## config.mk

```make
export PLATFORM = ihp-sg13g2
export DESIGN_NAME = rectangle_round_ctrl
export DESIGN_NICKNAME = d
export VERILOG_FILES = /design/src/rtl/rectangle_pkg.sv /design/src/rtl/rectangle_rc_lfsr.sv /design/src/rtl/rectangle_round_ctrl.sv
export SDC_FILE = /design/constraint.sdc
export NUM_CORES = 1
export LEC_CHECK = 0
export CORE_AREA = 20 20 83 86
export CTS_CLUSTER_SIZE = 8
export DETAILED_ROUTE_END_ITERATION = 16
export DIE_AREA = 0 0 103 106
export DONT_BUFFER_PORTS = 1
export PLACE_DENSITY_LB_ADDON = 0.08
export SYNTH_ARGS = -nofsm -noshare
export SYNTH_HDL_FRONTEND = slang
export SYNTH_SLANG_ARGS = --single-unit
export TNS_END_PERCENT = 10
```

## constraint.sdc

```tcl
create_clock -name i_clk -period 1.15 [get_ports i_clk]
set_input_delay 0.115 -clock i_clk [delete_from_list [all_inputs] [get_ports i_clk]]
set_output_delay 0.115 -clock i_clk [all_outputs]
set_load 0.01 [all_outputs]
```

## src/rtl/rectangle_pkg.sv

```systemverilog
// Shared constants, FSM encoding and the RC update rule for the RECTANGLE-80
// round controller and its companion blocks.
package rectangle_pkg;

    localparam int         NR_DEFAULT      = 25;
    localparam logic [4:0] RC_INIT_DEFAULT = 5'h01;

    localparam int RC_W    = 5;
    localparam int STATE_W = 64;
    localparam int KEY_W   = 80;
    localparam int CNT_W   = 5;
    localparam int ST_W    = 3;

    localparam logic [ST_W-1:0] ST_IDLE_ENC  = 3'd0;
    localparam logic [ST_W-1:0] ST_LOAD_ENC  = 3'd1;
    localparam logic [ST_W-1:0] ST_ROUND_ENC = 3'd2;
    localparam logic [ST_W-1:0] ST_FINAL_ENC = 3'd3;
    localparam logic [ST_W-1:0] ST_DONE_ENC  = 3'd4;

    typedef enum logic [ST_W-1:0] {
        S_IDLE  = ST_IDLE_ENC,
        S_LOAD  = ST_LOAD_ENC,
        S_ROUND = ST_ROUND_ENC,
        S_FINAL = ST_FINAL_ENC,
        S_DONE  = ST_DONE_ENC
    } ctrl_state_t;

    // Forward RC step used by encryption: shift left, feed back rc[4]^rc[2].
    function automatic logic [RC_W-1:0] rc_next(input logic [RC_W-1:0] rc);
        return {rc[3:0], rc[4] ^ rc[2]};
    endfunction

endpackage

```

## src/rtl/rectangle_rc_lfsr.sv

```systemverilog
// 5-bit round-constant LFSR with a load-to-initial-value and a step enable.
module rectangle_rc_lfsr
    import rectangle_pkg::*;
#(
    parameter logic [RC_W-1:0] RC_INIT = RC_INIT_DEFAULT
) (
    input  logic            i_clk,
    input  logic            i_rst,
    input  logic            i_load,
    input  logic            i_step,
    output logic [RC_W-1:0] ov_rc
);

    logic [RC_W-1:0] rc_q;

    // Load wins over step so the controller can re-arm in the same cycle.
    always_ff @(posedge i_clk) begin
        if (i_rst || i_load) begin
            rc_q <= RC_INIT;
        end else if (i_step) begin
            rc_q <= rc_next(rc_q);
        end
    end

    assign ov_rc = rc_q;

endmodule

```

## src/rtl/rectangle_round_ctrl.sv

```systemverilog
// Round sequencer for RECTANGLE-80: start handshake, load/round/final strobes,
// round counter and RC generation, result held valid until acknowledged.
module rectangle_round_ctrl
    import rectangle_pkg::*;
#(
    parameter int              NR      = NR_DEFAULT,
    parameter logic [RC_W-1:0] RC_INIT = RC_INIT_DEFAULT
) (
    input  logic             i_clk,
    input  logic             i_rst,
    input  logic             i_start,
    input  logic             i_ack,
    output logic             o_ready,
    output logic             o_load_en,
    output logic             o_round_en,
    output logic             o_final_en,
    output logic [RC_W-1:0]  ov_rc,
    output logic [CNT_W-1:0] ov_round,
    output logic             o_valid
);

    if (NR < 1 || NR > 31) begin : g_nr_check
        $error("rectangle_round_ctrl: NR must be in 1..31");
    end

    localparam logic [CNT_W-1:0] NR_CNT = CNT_W'(NR);

    ctrl_state_t      state_q, state_d;
    logic [CNT_W-1:0] cnt_q, cnt_d;
    logic             rc_load, rc_step;

    always_ff @(posedge i_clk) begin
        if (i_rst) begin
            state_q <= S_IDLE;
            cnt_q   <= '0;
        end else begin
            state_q <= state_d;
            cnt_q   <= cnt_d;
        end
    end

    // Handshakes: i_start is taken only in a cycle where o_ready=1; i_ack is
    // taken only in a cycle where o_valid=1; neither is ever queued.
    always_comb begin
        state_d    = state_q;
        cnt_d      = cnt_q;
        rc_load    = 1'b0;
        rc_step    = 1'b0;
        o_ready    = 1'b0;
        o_load_en  = 1'b0;
        o_round_en = 1'b0;
        o_final_en = 1'b0;
        o_valid    = 1'b0;
        ov_round   = '0;
        case (state_q)
            S_IDLE: begin
                o_ready = 1'b1;
                if (i_start) state_d = S_LOAD;
            end
            S_LOAD: begin
                o_load_en = 1'b1;
                rc_load   = 1'b1;
                cnt_d     = CNT_W'(1);
                state_d   = S_ROUND;
            end
            S_ROUND: begin
                o_round_en = 1'b1;
                ov_round   = cnt_q;
                rc_step    = 1'b1;
                if (cnt_q == NR_CNT) begin
                    cnt_d   = '0;
                    state_d = S_FINAL;
                end else begin
                    cnt_d = cnt_q + CNT_W'(1);
                end
            end
            S_FINAL: begin
                o_final_en = 1'b1;
                state_d    = S_DONE;
            end
            S_DONE: begin
                o_valid = 1'b1;
                if (i_ack) begin
                    rc_load = 1'b1;
                    state_d = S_IDLE;
                end
            end
            default: state_d = S_IDLE;
        endcase
    end

    rectangle_rc_lfsr #(
        .RC_INIT (RC_INIT)
    ) u_rc_lfsr (
        .i_clk  (i_clk),
        .i_rst  (i_rst),
        .i_load (rc_load),
        .i_step (rc_step),
        .ov_rc  (ov_rc)
    );

endmodule

```

==> impl_metrics.yaml, run 1 <==
power:
  power_density_mw_per_mm2: 621
  leakage_uw: 0.149
  irDropWorstVdd_uv: 3230
global_routing:
  grt_pass1_wl_mm: 3.72
  first_global_vias: 590
  grt_util_all_layers_pct: 3.21
  antenna_found_initial: 0
  overflow: 0
  grt_max_degree: 9
timing:
  drv_fanout: 0
  period_share_pct: 90.7
  slew_headroom_pct: 89.7
  finalMaxSlewViolations: 0
  worst_pin_slew_ns: 0.258
  timing.fmax_ghz: 0.959
  hold_viol: 0
  finalClockSkew_ns: 0.00988
  fin_crit_ns: 1.04
  final.setup.tns_ns: 0
  rsz0062_at_grt: "no"
  setup_viol: 0
synthesis:
  ys_seq_elements: 13
  synthCells: 79
  synth_ff_type: "dfrbpq_1"
  synth_seq_area_share_pct: 48.8
  syn_area_per_cell_sq_um: 16.5
  synth_cell_types: 26
  netlist_area_sq_mm: 0.00130
  yosysWarnings: 1
layout:
  syn_to_final_growth_pct: 10.6
  n_antenna_cell: 0
  drive_gt1_share_pct: 9.18
  fin_nets: 103
  num-fill-cells: 247
  final_cells: 98
min_path:
  hp-start: "i_ack"
  hold_depth: 3
  min_to: "state_q[2]$_SDFFE_PP0P_"
  hp-class: "in -> reg"
worst_setup_path:
  endpoint_kind: "output pin"
  worstPathCellList: "or2_1, nor2_2, buf_4, buf_2, and2_1"
  rr_endpoint: "cnt_q[1]$_SDFFE_PP0P_"
  cp.arrival_ns: 0.93
  r2r.worst_path.cells: 5
  timing.rr.start: "cnt_q[0]$_SDFFE_PP0P_"
  critical_path.max_fanout: 8
  crit_type: "reg -> out"
  r2r_setup_slack_ns: 0.20
  critPathSlowestCell: "dfrbpq_2"
  cp-start-kind: "register"
  crit_path_max_incr_delay_ns: 0.23
  worstPathRequired_ns: 1.03
floorplanning:
  fp.dieH_um: 106
  die-area_sq_mm: 0.0109
  initial_core_util_pct: 34.6
  io_pins: 19
  num_rows: 16
  coreArea_sq_mm: 0.00377
  die_w_um: 103
  tap_cells: 0
clock_tree:
  cts_made_buffers: 3
  path_clk_slew_ns: 0.09
  cts_max_level: 1
  cts.path.max_buffers: 2
  cts_tree: "built"
  clock_latency_ns: 0.18
  cts_setup_buffers: 0
  cts-root-buf: "buf_2"
  clock_sinks: 13
route:
  vias_per_cell: 5.50
  ant_nets: 0
  drt_first_iter_violations: 39
  first_pass_iters: 4
  wl_per_cell_um: 24.1
  vias: 539
  wirelength_mm: 2.37
  drc: 0
outcome:
  status: "completed"
placed_design:
  port_buffers: 0
  place_hpwl_mm: 1.79
  gp_congestion: 0.490
  dp.cells: 93
run:
  cap_violations: 0
## sequential cells by signal, summed over array words and instances, names as in the netlist
| signal | flops |
|---|---|
| u_rc_lfsr.ov_rc | 5 |
| state_q | 3 |
| cnt_q | 5 |
## logic make-up after synthesis
kind of cell              Yosys count  synth area share [%]
AOI/OAI and AO/OA                  10                  7.09
xor gates and xnor gates            3                  3.34
buffers and inverters               9                  6.40
DFF                                13                  48.8
muxes                               6                  8.35
other                               1                 0.556
and+or+nand+nor                    37                  25.5
## where the power goes
part           switching [uW]  internal [uW]  total [uW]
Clock                    98.3           55.3         154
Combinational            54.1           41.7        95.8
Sequential               19.1            627         646
Total                     171            724         895
## layout make-up
cell class,instances,area [sq um],area share (%)
flip-flops and latches,13,640,44.4
multi-input cells,56,577,40.0
tie cells,13,94.3,6.54
repair buffers,7,68.9,4.78
inverters,5,29.0,2.01
clock buffers,3,27.2,1.89
clock inverters,1,5.44,0.377
## Yosys cell counts, types with 2 or more instances
library cell	n	area share [%]
nand2_1	3	1.7
o21ai_1	2	1.4
mux2_1	6	8.3
nor4_1	2	1.7
xor2_1	2	2.2
nand3_1	3	2.1
nor3_1	4	2.8
a21oi_1	7	4.9
nand4_1	4	3.3
dfrbpq_1	13	49
nor2_1	8	4.5
inv_1	4	1.7
and2_1	8	5.6
## worst max-delay path by stage
stage | startpoint | endpoint | slack, ns | cells after the start
2_1_floorplan | state_q[0]$_SDFFE_PP0P_ | cnt_q[3]$_SDFFE_PP0P_ | 0.23 | 6
3_3_place_gp | cnt_q[0]$_SDFFE_PP0P_ | cnt_q[4]$_SDFFE_PP0P_ | 0.22 | 5
3_5_place_dp | state_q[0]$_SDFFE_PP0P_ | ov_round[4] | 0.23 | 5
4_1_cts | state_q[0]$_SDFFE_PP0P_ | ov_round[4] | 0.03 | 5
5_1_grt | state_q[0]$_SDFFE_PP0P_ | ov_round[4] | 0.007 | 5
6_report | state_q[0]$_SDFFE_PP0P_ | ov_round[3] | 0.11 | 5
## through the flow
step | util (%) | worst slack [ns] | hold slack (ns) | total power, uW | area (sq um)
4_1_cts | 38.0 | 0.0313 | 0.0728 | 904 | 1430
3_3_place_gp | 36.6 | 0.219 | 0.174 | 748 | 1380
6_report | 38.2 | 0.107 | 0.0854 | 895 | 1440
2_1_floorplan | - | 0.231 | 0.257 | 735 | 1390
3_5_place_dp | 36.6 | 0.226 | 0.174 | 750 | 1380
5_1_grt | 38.2 | 0.00703 | 0.0750 | 933 | 1440
## critical path, delay by kind of cell, from the launching register on
kind	cells	cell delay [ns]
flops	1	0.23
simple gates	3	0.30
buf+inv	2	0.22
## what timing repair did
| action | 4_1_cts | 5_1_grt |
|---|---|---|
| pin swaps | 0 | 0 |
| endpoints found under the setup margin | 2 | 2 |
| hold buffers | 1 | 0 |
| gates resized for setup | 1 | 3 |
| endpoints found under the hold margin | 8 | 0 |
## cell usage in the layout (no fill, tap or decap)
cell type and count:
mux2_1 6, dlygate4sd3_1 1, nor3_1 4, and2_1 8, nand4_1 4, tiehi 13, a21oi_1 7, nand2b_1 1
dfrbpq_1 11, xor2_1 2, buf_4 1, o21ai_1 2, nand2_1 3, buf_2 4, dfrbpq_2 2, xnor2_1 1
nor2b_1 1, inv_1 5, nor2_1 8, nor4_1 2, inv_2 1, nand3b_1 1, buf_1 4, nand3_1 3
or2_1 1, a22oi_1 1, nor2_2 1
## routing by layer
layer | wire length [um] | up-vias | share of wire [%] | track usage, %
Metal2 | 1240 | 233 | 52 | 7.68
Metal5 | 0 | - | 0 | 0
Metal3 | 1120 | 2 | 47 | 5.46
Metal4 | 2 | 0 | 0.085 | 0
Metal1 | - | 304 | - | -
(Power assumes the default switching activity.)
==> run 2, diff against run 1 <==
- MAX_ROUTING_LAYER: default -> Metal4
- RECOVER_POWER: default -> 100
==> run 2 against run 1 <==
Effect of this change:
- die area stayed put
- clock skew barely moved
- global-route usage grew 1.3 points
- routed wire length about the same
- sequential power hardly changed
- flip-flop and latch count unchanged
- critical path type unchanged
==> impl_metrics.yaml, run 2 (synthesized netlist as in run 1, its figures left out) <==
timing:
  setup_viol: 0
  drv_fanout: 0
  slew_headroom_pct: 89.7
  period_share_pct: 90.8
  rsz0062_at_grt: "no"
  finalMaxSlewViolations: 0
  hold_viol: 0
  fin_crit_ns: 1.04
  final.setup.tns_ns: 0
  finalClockSkew_ns: 0.0102
  worst_pin_slew_ns: 0.258
  timing.fmax_ghz: 0.958
  setup_ws_ns: 0.106
floorplanning:
  io_pins: 19
  coreArea_sq_mm: 0.00377
  tap_cells: 0
  initial_core_util_pct: 34.6
  fp.dieH_um: 106
  num_rows: 16
  die_w_um: 103
  die-area_sq_mm: 0.0109
worst_setup_path:
  crit_type: "reg -> out"
  endpoint_kind: "output pin"
  cp-start-kind: "register"
  critical_path.max_fanout: 8
  cp.arrival_ns: 0.93
  worstPathRequired_ns: 1.03
global_routing:
  grt_pass1_wl_mm: 3.72
  antenna_found_initial: 0
  first_global_vias: 586
  grt_util_all_layers_pct: 4.51
  overflow: 0
  grt_max_degree: 9
power:
  power_density_mw_per_mm2: 620
  irDropWorstVdd_uv: 3170
  leakage_uw: 0.150
route:
  first_pass_iters: 4
  drt_first_iter_violations: 27
  drc: 0
  vias: 539
  ant_nets: 0
  wl_per_cell_um: 24.1
  vias_per_cell: 5.50
  wl_metal4_um: 1
  route.metal3.wl_mm: 1.13
  wl_metal2_mm: 1.23
  wirelength_mm: 2.37
layout:
  layout_common_cells: "tiehi (13), dfrbpq_1 (11), nor2_1 (8), and2_1 (8), a21oi_1 (7)"
  drive_gt1_share_pct: 8.16
  syn_to_final_growth_pct: 10.4
  fin_nets: 103
  num-fill-cells: 246
  final_common_cell: "tiehi"
  n_antenna_cell: 0
  design_area_sq_mm: 0.00144
clock_tree:
  cts-root-buf: "buf_2"
  path_clk_slew_ns: 0.08
  cts_made_buffers: 3
  clock_latency_ns: 0.18
  cts_max_level: 1
  cts.path.max_buffers: 2
  clock_sinks: 13
  cts_tree: "built"
placed_design:
  preCtsSetupSlack_ns: 0.226
  gp_congestion: 0.609
  port_buffers: 0
  place_area_sq_mm: 0.00138
  place_hpwl_mm: 1.79
outcome:
  status: "completed"
min_path:
  hp-class: "in -> reg"
run:
  cap_violations: 0
-- run 2: report_power, final --
| part | switching [uW] | internal (uW) | total [uW] |
|---|---|---|---|
| Sequential | 18.8 | 627 | 646 |
| Clock | 97.6 | 55.3 | 153 |
| Combinational | 53.7 | 41.5 | 95.2 |
-- run 2: area by class of cell --
type                       count  area, sq um  share of cell area [%]
clock buffer                   3         27.2                    1.89
clock inverter                 1         5.44                   0.378
timing repair buffer           7         68.9                    4.79
sequential                    13          640                    44.5
multi-input combinational     56          577                    40.1
tie                           13         94.3                    6.55
inverter                       5         27.2                    1.89
-- run 2: critical path, stage by stage, from the launching register on --
cell	delay, ns
dfrbpq_2	0.23
or2_1	0.12
nor2_2	0.06
buf_4	0.12
buf_2	0.10
and2_1	0.12
-- run 2: per-layer routing --
layer | GRT usage [%] | part of all wire [%]
Metal2 | 7.68 | 52
Metal3 | 5.46 | 48
Metal4 | 0 | 0.042
Metal5 | - | 0
-- run 2: repair_timing --
item,in CTS,in global routing
gates resized for setup,1,3
endpoints found under the hold margin,8,0
setup buffers,0,0
endpoints found under the setup margin,2,2
hold buffers,1,0
gates cloned,0,0
-- run 2: through the flow --
stage | std cells | hold slack (ns) | util, % | power (uW)
after floorplan | 91 | 0.257 | - | 735
after global routing | 98 | 0.0750 | 38.2 | 932
after global placement | 93 | 0.174 | 36.6 | 748
final | 98 | 0.0861 | 38.2 | 894
after detailed placement | 93 | 0.174 | 36.6 | 750
after CTS | 98 | 0.0728 | 38.0 | 904
-- run 2: worst paths after layout --
path | cells after the start | slack (ns) | end | from
hold / removal | 3 | 0.09 | state_q[2]$_SDFFE_PP0P_ | i_ack
setup reg to reg | 5 | 0.20 | cnt_q[1]$_SDFFE_PP0P_ | cnt_q[0]$_SDFFE_PP0P_
hold reg to reg | 2 | 0.37 | cnt_q[3]$_SDFFE_PP0P_ | cnt_q[3]$_SDFFE_PP0P_
setup / recovery | 5 | 0.11 | ov_round[3] | state_q[0]$_SDFFE_PP0P_
==> run 3, diff against run 2 <==
- CELL_PAD_IN_SITES_DETAIL_PLACEMENT: default -> 1
- CELL_PAD_IN_SITES_GLOBAL_PLACEMENT: default -> 1
==> run 3 against run 2 <==
Effect of this change:
- global-route usage rose by 0.32 points
- cell count rose by 4.1%
- power rose by 0.96%
- first-iteration DRC count rose by 30%
- final area rose by 2.9%
- via count rose by 6.3%
- sequential share of layout area fell by 1.1 points
- die area did not move
- routed wire length rose by 8.8%
- critical path type unchanged
- non-clock buffer count rose by 4
==> impl_metrics.yaml, run 3 (synthesized netlist as in run 1, its figures left out) <==
layout:
  multiInputGateArea_sq_um: 577
  n_antenna_cell: 0
  layout_common_cells: "tiehi (13), dfrbpq_1 (10), nor2_1 (8), and2_1 (8), buf_1 (8)"
  fin_nets: 107
  design_area_sq_mm: 0.00148
  drive_gt1_share_pct: 9.80
  final_cells: 102
  num-fill-cells: 274
  final_common_cell: "tiehi"
  regArea_sq_um: 642
  syn_to_final_growth_pct: 13.6
global_routing:
  overflow: 0
  grt_max_degree: 9
  grt_pass1_wl_mm: 4.03
  first_global_vias: 643
  grt_util_all_layers_pct: 4.83
  antenna_found_initial: 0
worst_setup_path:
  cp.arrival_ns: 0.96
  timing.rr.start: "state_q[1]$_SDFFE_PP0P_"
  crit_type: "reg -> out"
  worstPathRequired_ns: 1.03
  crit_path_max_incr_delay_ns: 0.21
  critical_path.max_fanout: 5
  cp-start-kind: "register"
  worstPathCellList: "or2_1, nor2_2, buf_8, buf_2, and2_1"
  path_buf_inv: 2
  rr_endpoint: "state_q[2]$_SDFFE_PP0P_"
  critPathSlowestCell: "dfrbpq_2"
  r2r.worst_path.cells: 4
  endpoint_kind: "output pin"
  cp_top_family: "simple AND/OR/NAND/NOR gates"
  r2r_setup_slack_ns: 0.23
outcome:
  status: "completed"
timing:
  slew_headroom_pct: 88.4
  setup_viol: 0
  setup_ws_ns: 0.0707
  finalMaxSlewViolations: 0
  fin_crit_ns: 1.08
  period_share_pct: 93.9
  hold_viol: 0
  final.setup.tns_ns: 0
  drv_fanout: 0
  worst_pin_slew_ns: 0.290
  finalClockSkew_ns: 0.00579
  timing.fmax_ghz: 0.927
placed_design:
  dp.cells: 93
  place_area_sq_mm: 0.00140
  port_buffers: 0
  preCtsSetupSlack_ns: 0.182
  place_hpwl_mm: 2.00
  gp_congestion: 0.591
clock_tree:
  path_clk_slew_ns: 0.08
  clock_latency_ns: 0.18
  cts_made_buffers: 3
  cts-root-buf: "buf_2"
  cts_max_level: 1
  cts_tree: "built"
  cts.path.max_buffers: 2
  clock_sinks: 13
floorplanning:
  num_rows: 16
  die-area_sq_mm: 0.0109
  die_w_um: 103
  tap_cells: 0
  coreArea_sq_mm: 0.00377
  initial_core_util_pct: 34.6
  fp.dieH_um: 106
  io_pins: 19
route:
  first_pass_iters: 4
  vias: 573
  drt_first_iter_violations: 35
  vias_per_cell: 5.62
  wl_per_cell_um: 25.2
  ant_nets: 0
  drc: 0
  wirelength_mm: 2.57
power:
  leakage_uw: 0.138
  power_density_mw_per_mm2: 609
  irDropWorstVdd_uv: 2940
min_path:
  hold_depth: 3
  hp-start: "i_ack"
  hp-class: "in -> reg"
  min_to: "state_q[2]$_SDFFE_PP0P_"
run:
  cap_violations: 0
run 3: cell count changes in the layout (fill, tap and decap cells not counted), sizes merged:
cell / delta
buf: +4
run 3: tightest hold or removal path: stages:
cell and delay (ns):
inv_1 0.02, a21oi_1 0.07, nor2_1 0.03
run 3: worst max-delay path by stage:
stage / startpoint / to / cells after the start
5_1_grt: state_q[0]$_SDFFE_PP0P_ / ov_round[0] / 5
2_1_floorplan: state_q[0]$_SDFFE_PP0P_ / cnt_q[3]$_SDFFE_PP0P_ / 6
6_report: state_q[0]$_SDFFE_PP0P_ / ov_round[1] / 5
3_3_place_gp: state_q[1]$_SDFFE_PP0P_ / u_rc_lfsr.ov_rc[1]$_SDFFE_PP0P_ / 5
3_5_place_dp: state_q[1]$_SDFFE_PP0P_ / u_rc_lfsr.ov_rc[2]$_SDFFE_PP0P_ / 5
4_1_cts: state_q[0]$_SDFFE_PP0P_ / ov_round[1] / 5
run 3: area by class of cell:
class / count / area share (%)
multi-input combinational: 56 / 38.9
inverter: 5 / 1.96
tie: 13 / 6.36
sequential: 13 / 43.3
clock inverter: 1 / 0.367
clock buffer: 3 / 1.84
timing repair buffer: 11 / 7.22
run 3: repair_timing:
action,in CTS,in global routing
gates resized for setup,1,2
endpoints found under the hold margin,8,0
pin swaps,0,1
hold buffers,1,0
setup buffers,0,4
setup endpoints to repair,4,4
run 3: stage by stage:
step	utilization, %	total power (uW)	hold WS (ns)
after detailed placement	37.1	757	0.177
after global placement	37.1	756	0.175
final	39.3	902	0.0953
after floorplan	-	735	0.257
after global routing	39.3	940	0.0922
after CTS	38.4	913	0.0786
run 3: power breakdown:
part           internal (uW)  total [uW]  switching (uW)
logic                   48.7         114            65.0
clock network           55.2         150            94.9
registers                627         638            11.0
run 3: per-layer routing:
metal	GRT usage [%]	routed length, um
Metal5	-	0
Metal2	8.97	1420
Metal4	0	41
Metal3	5.33	1110
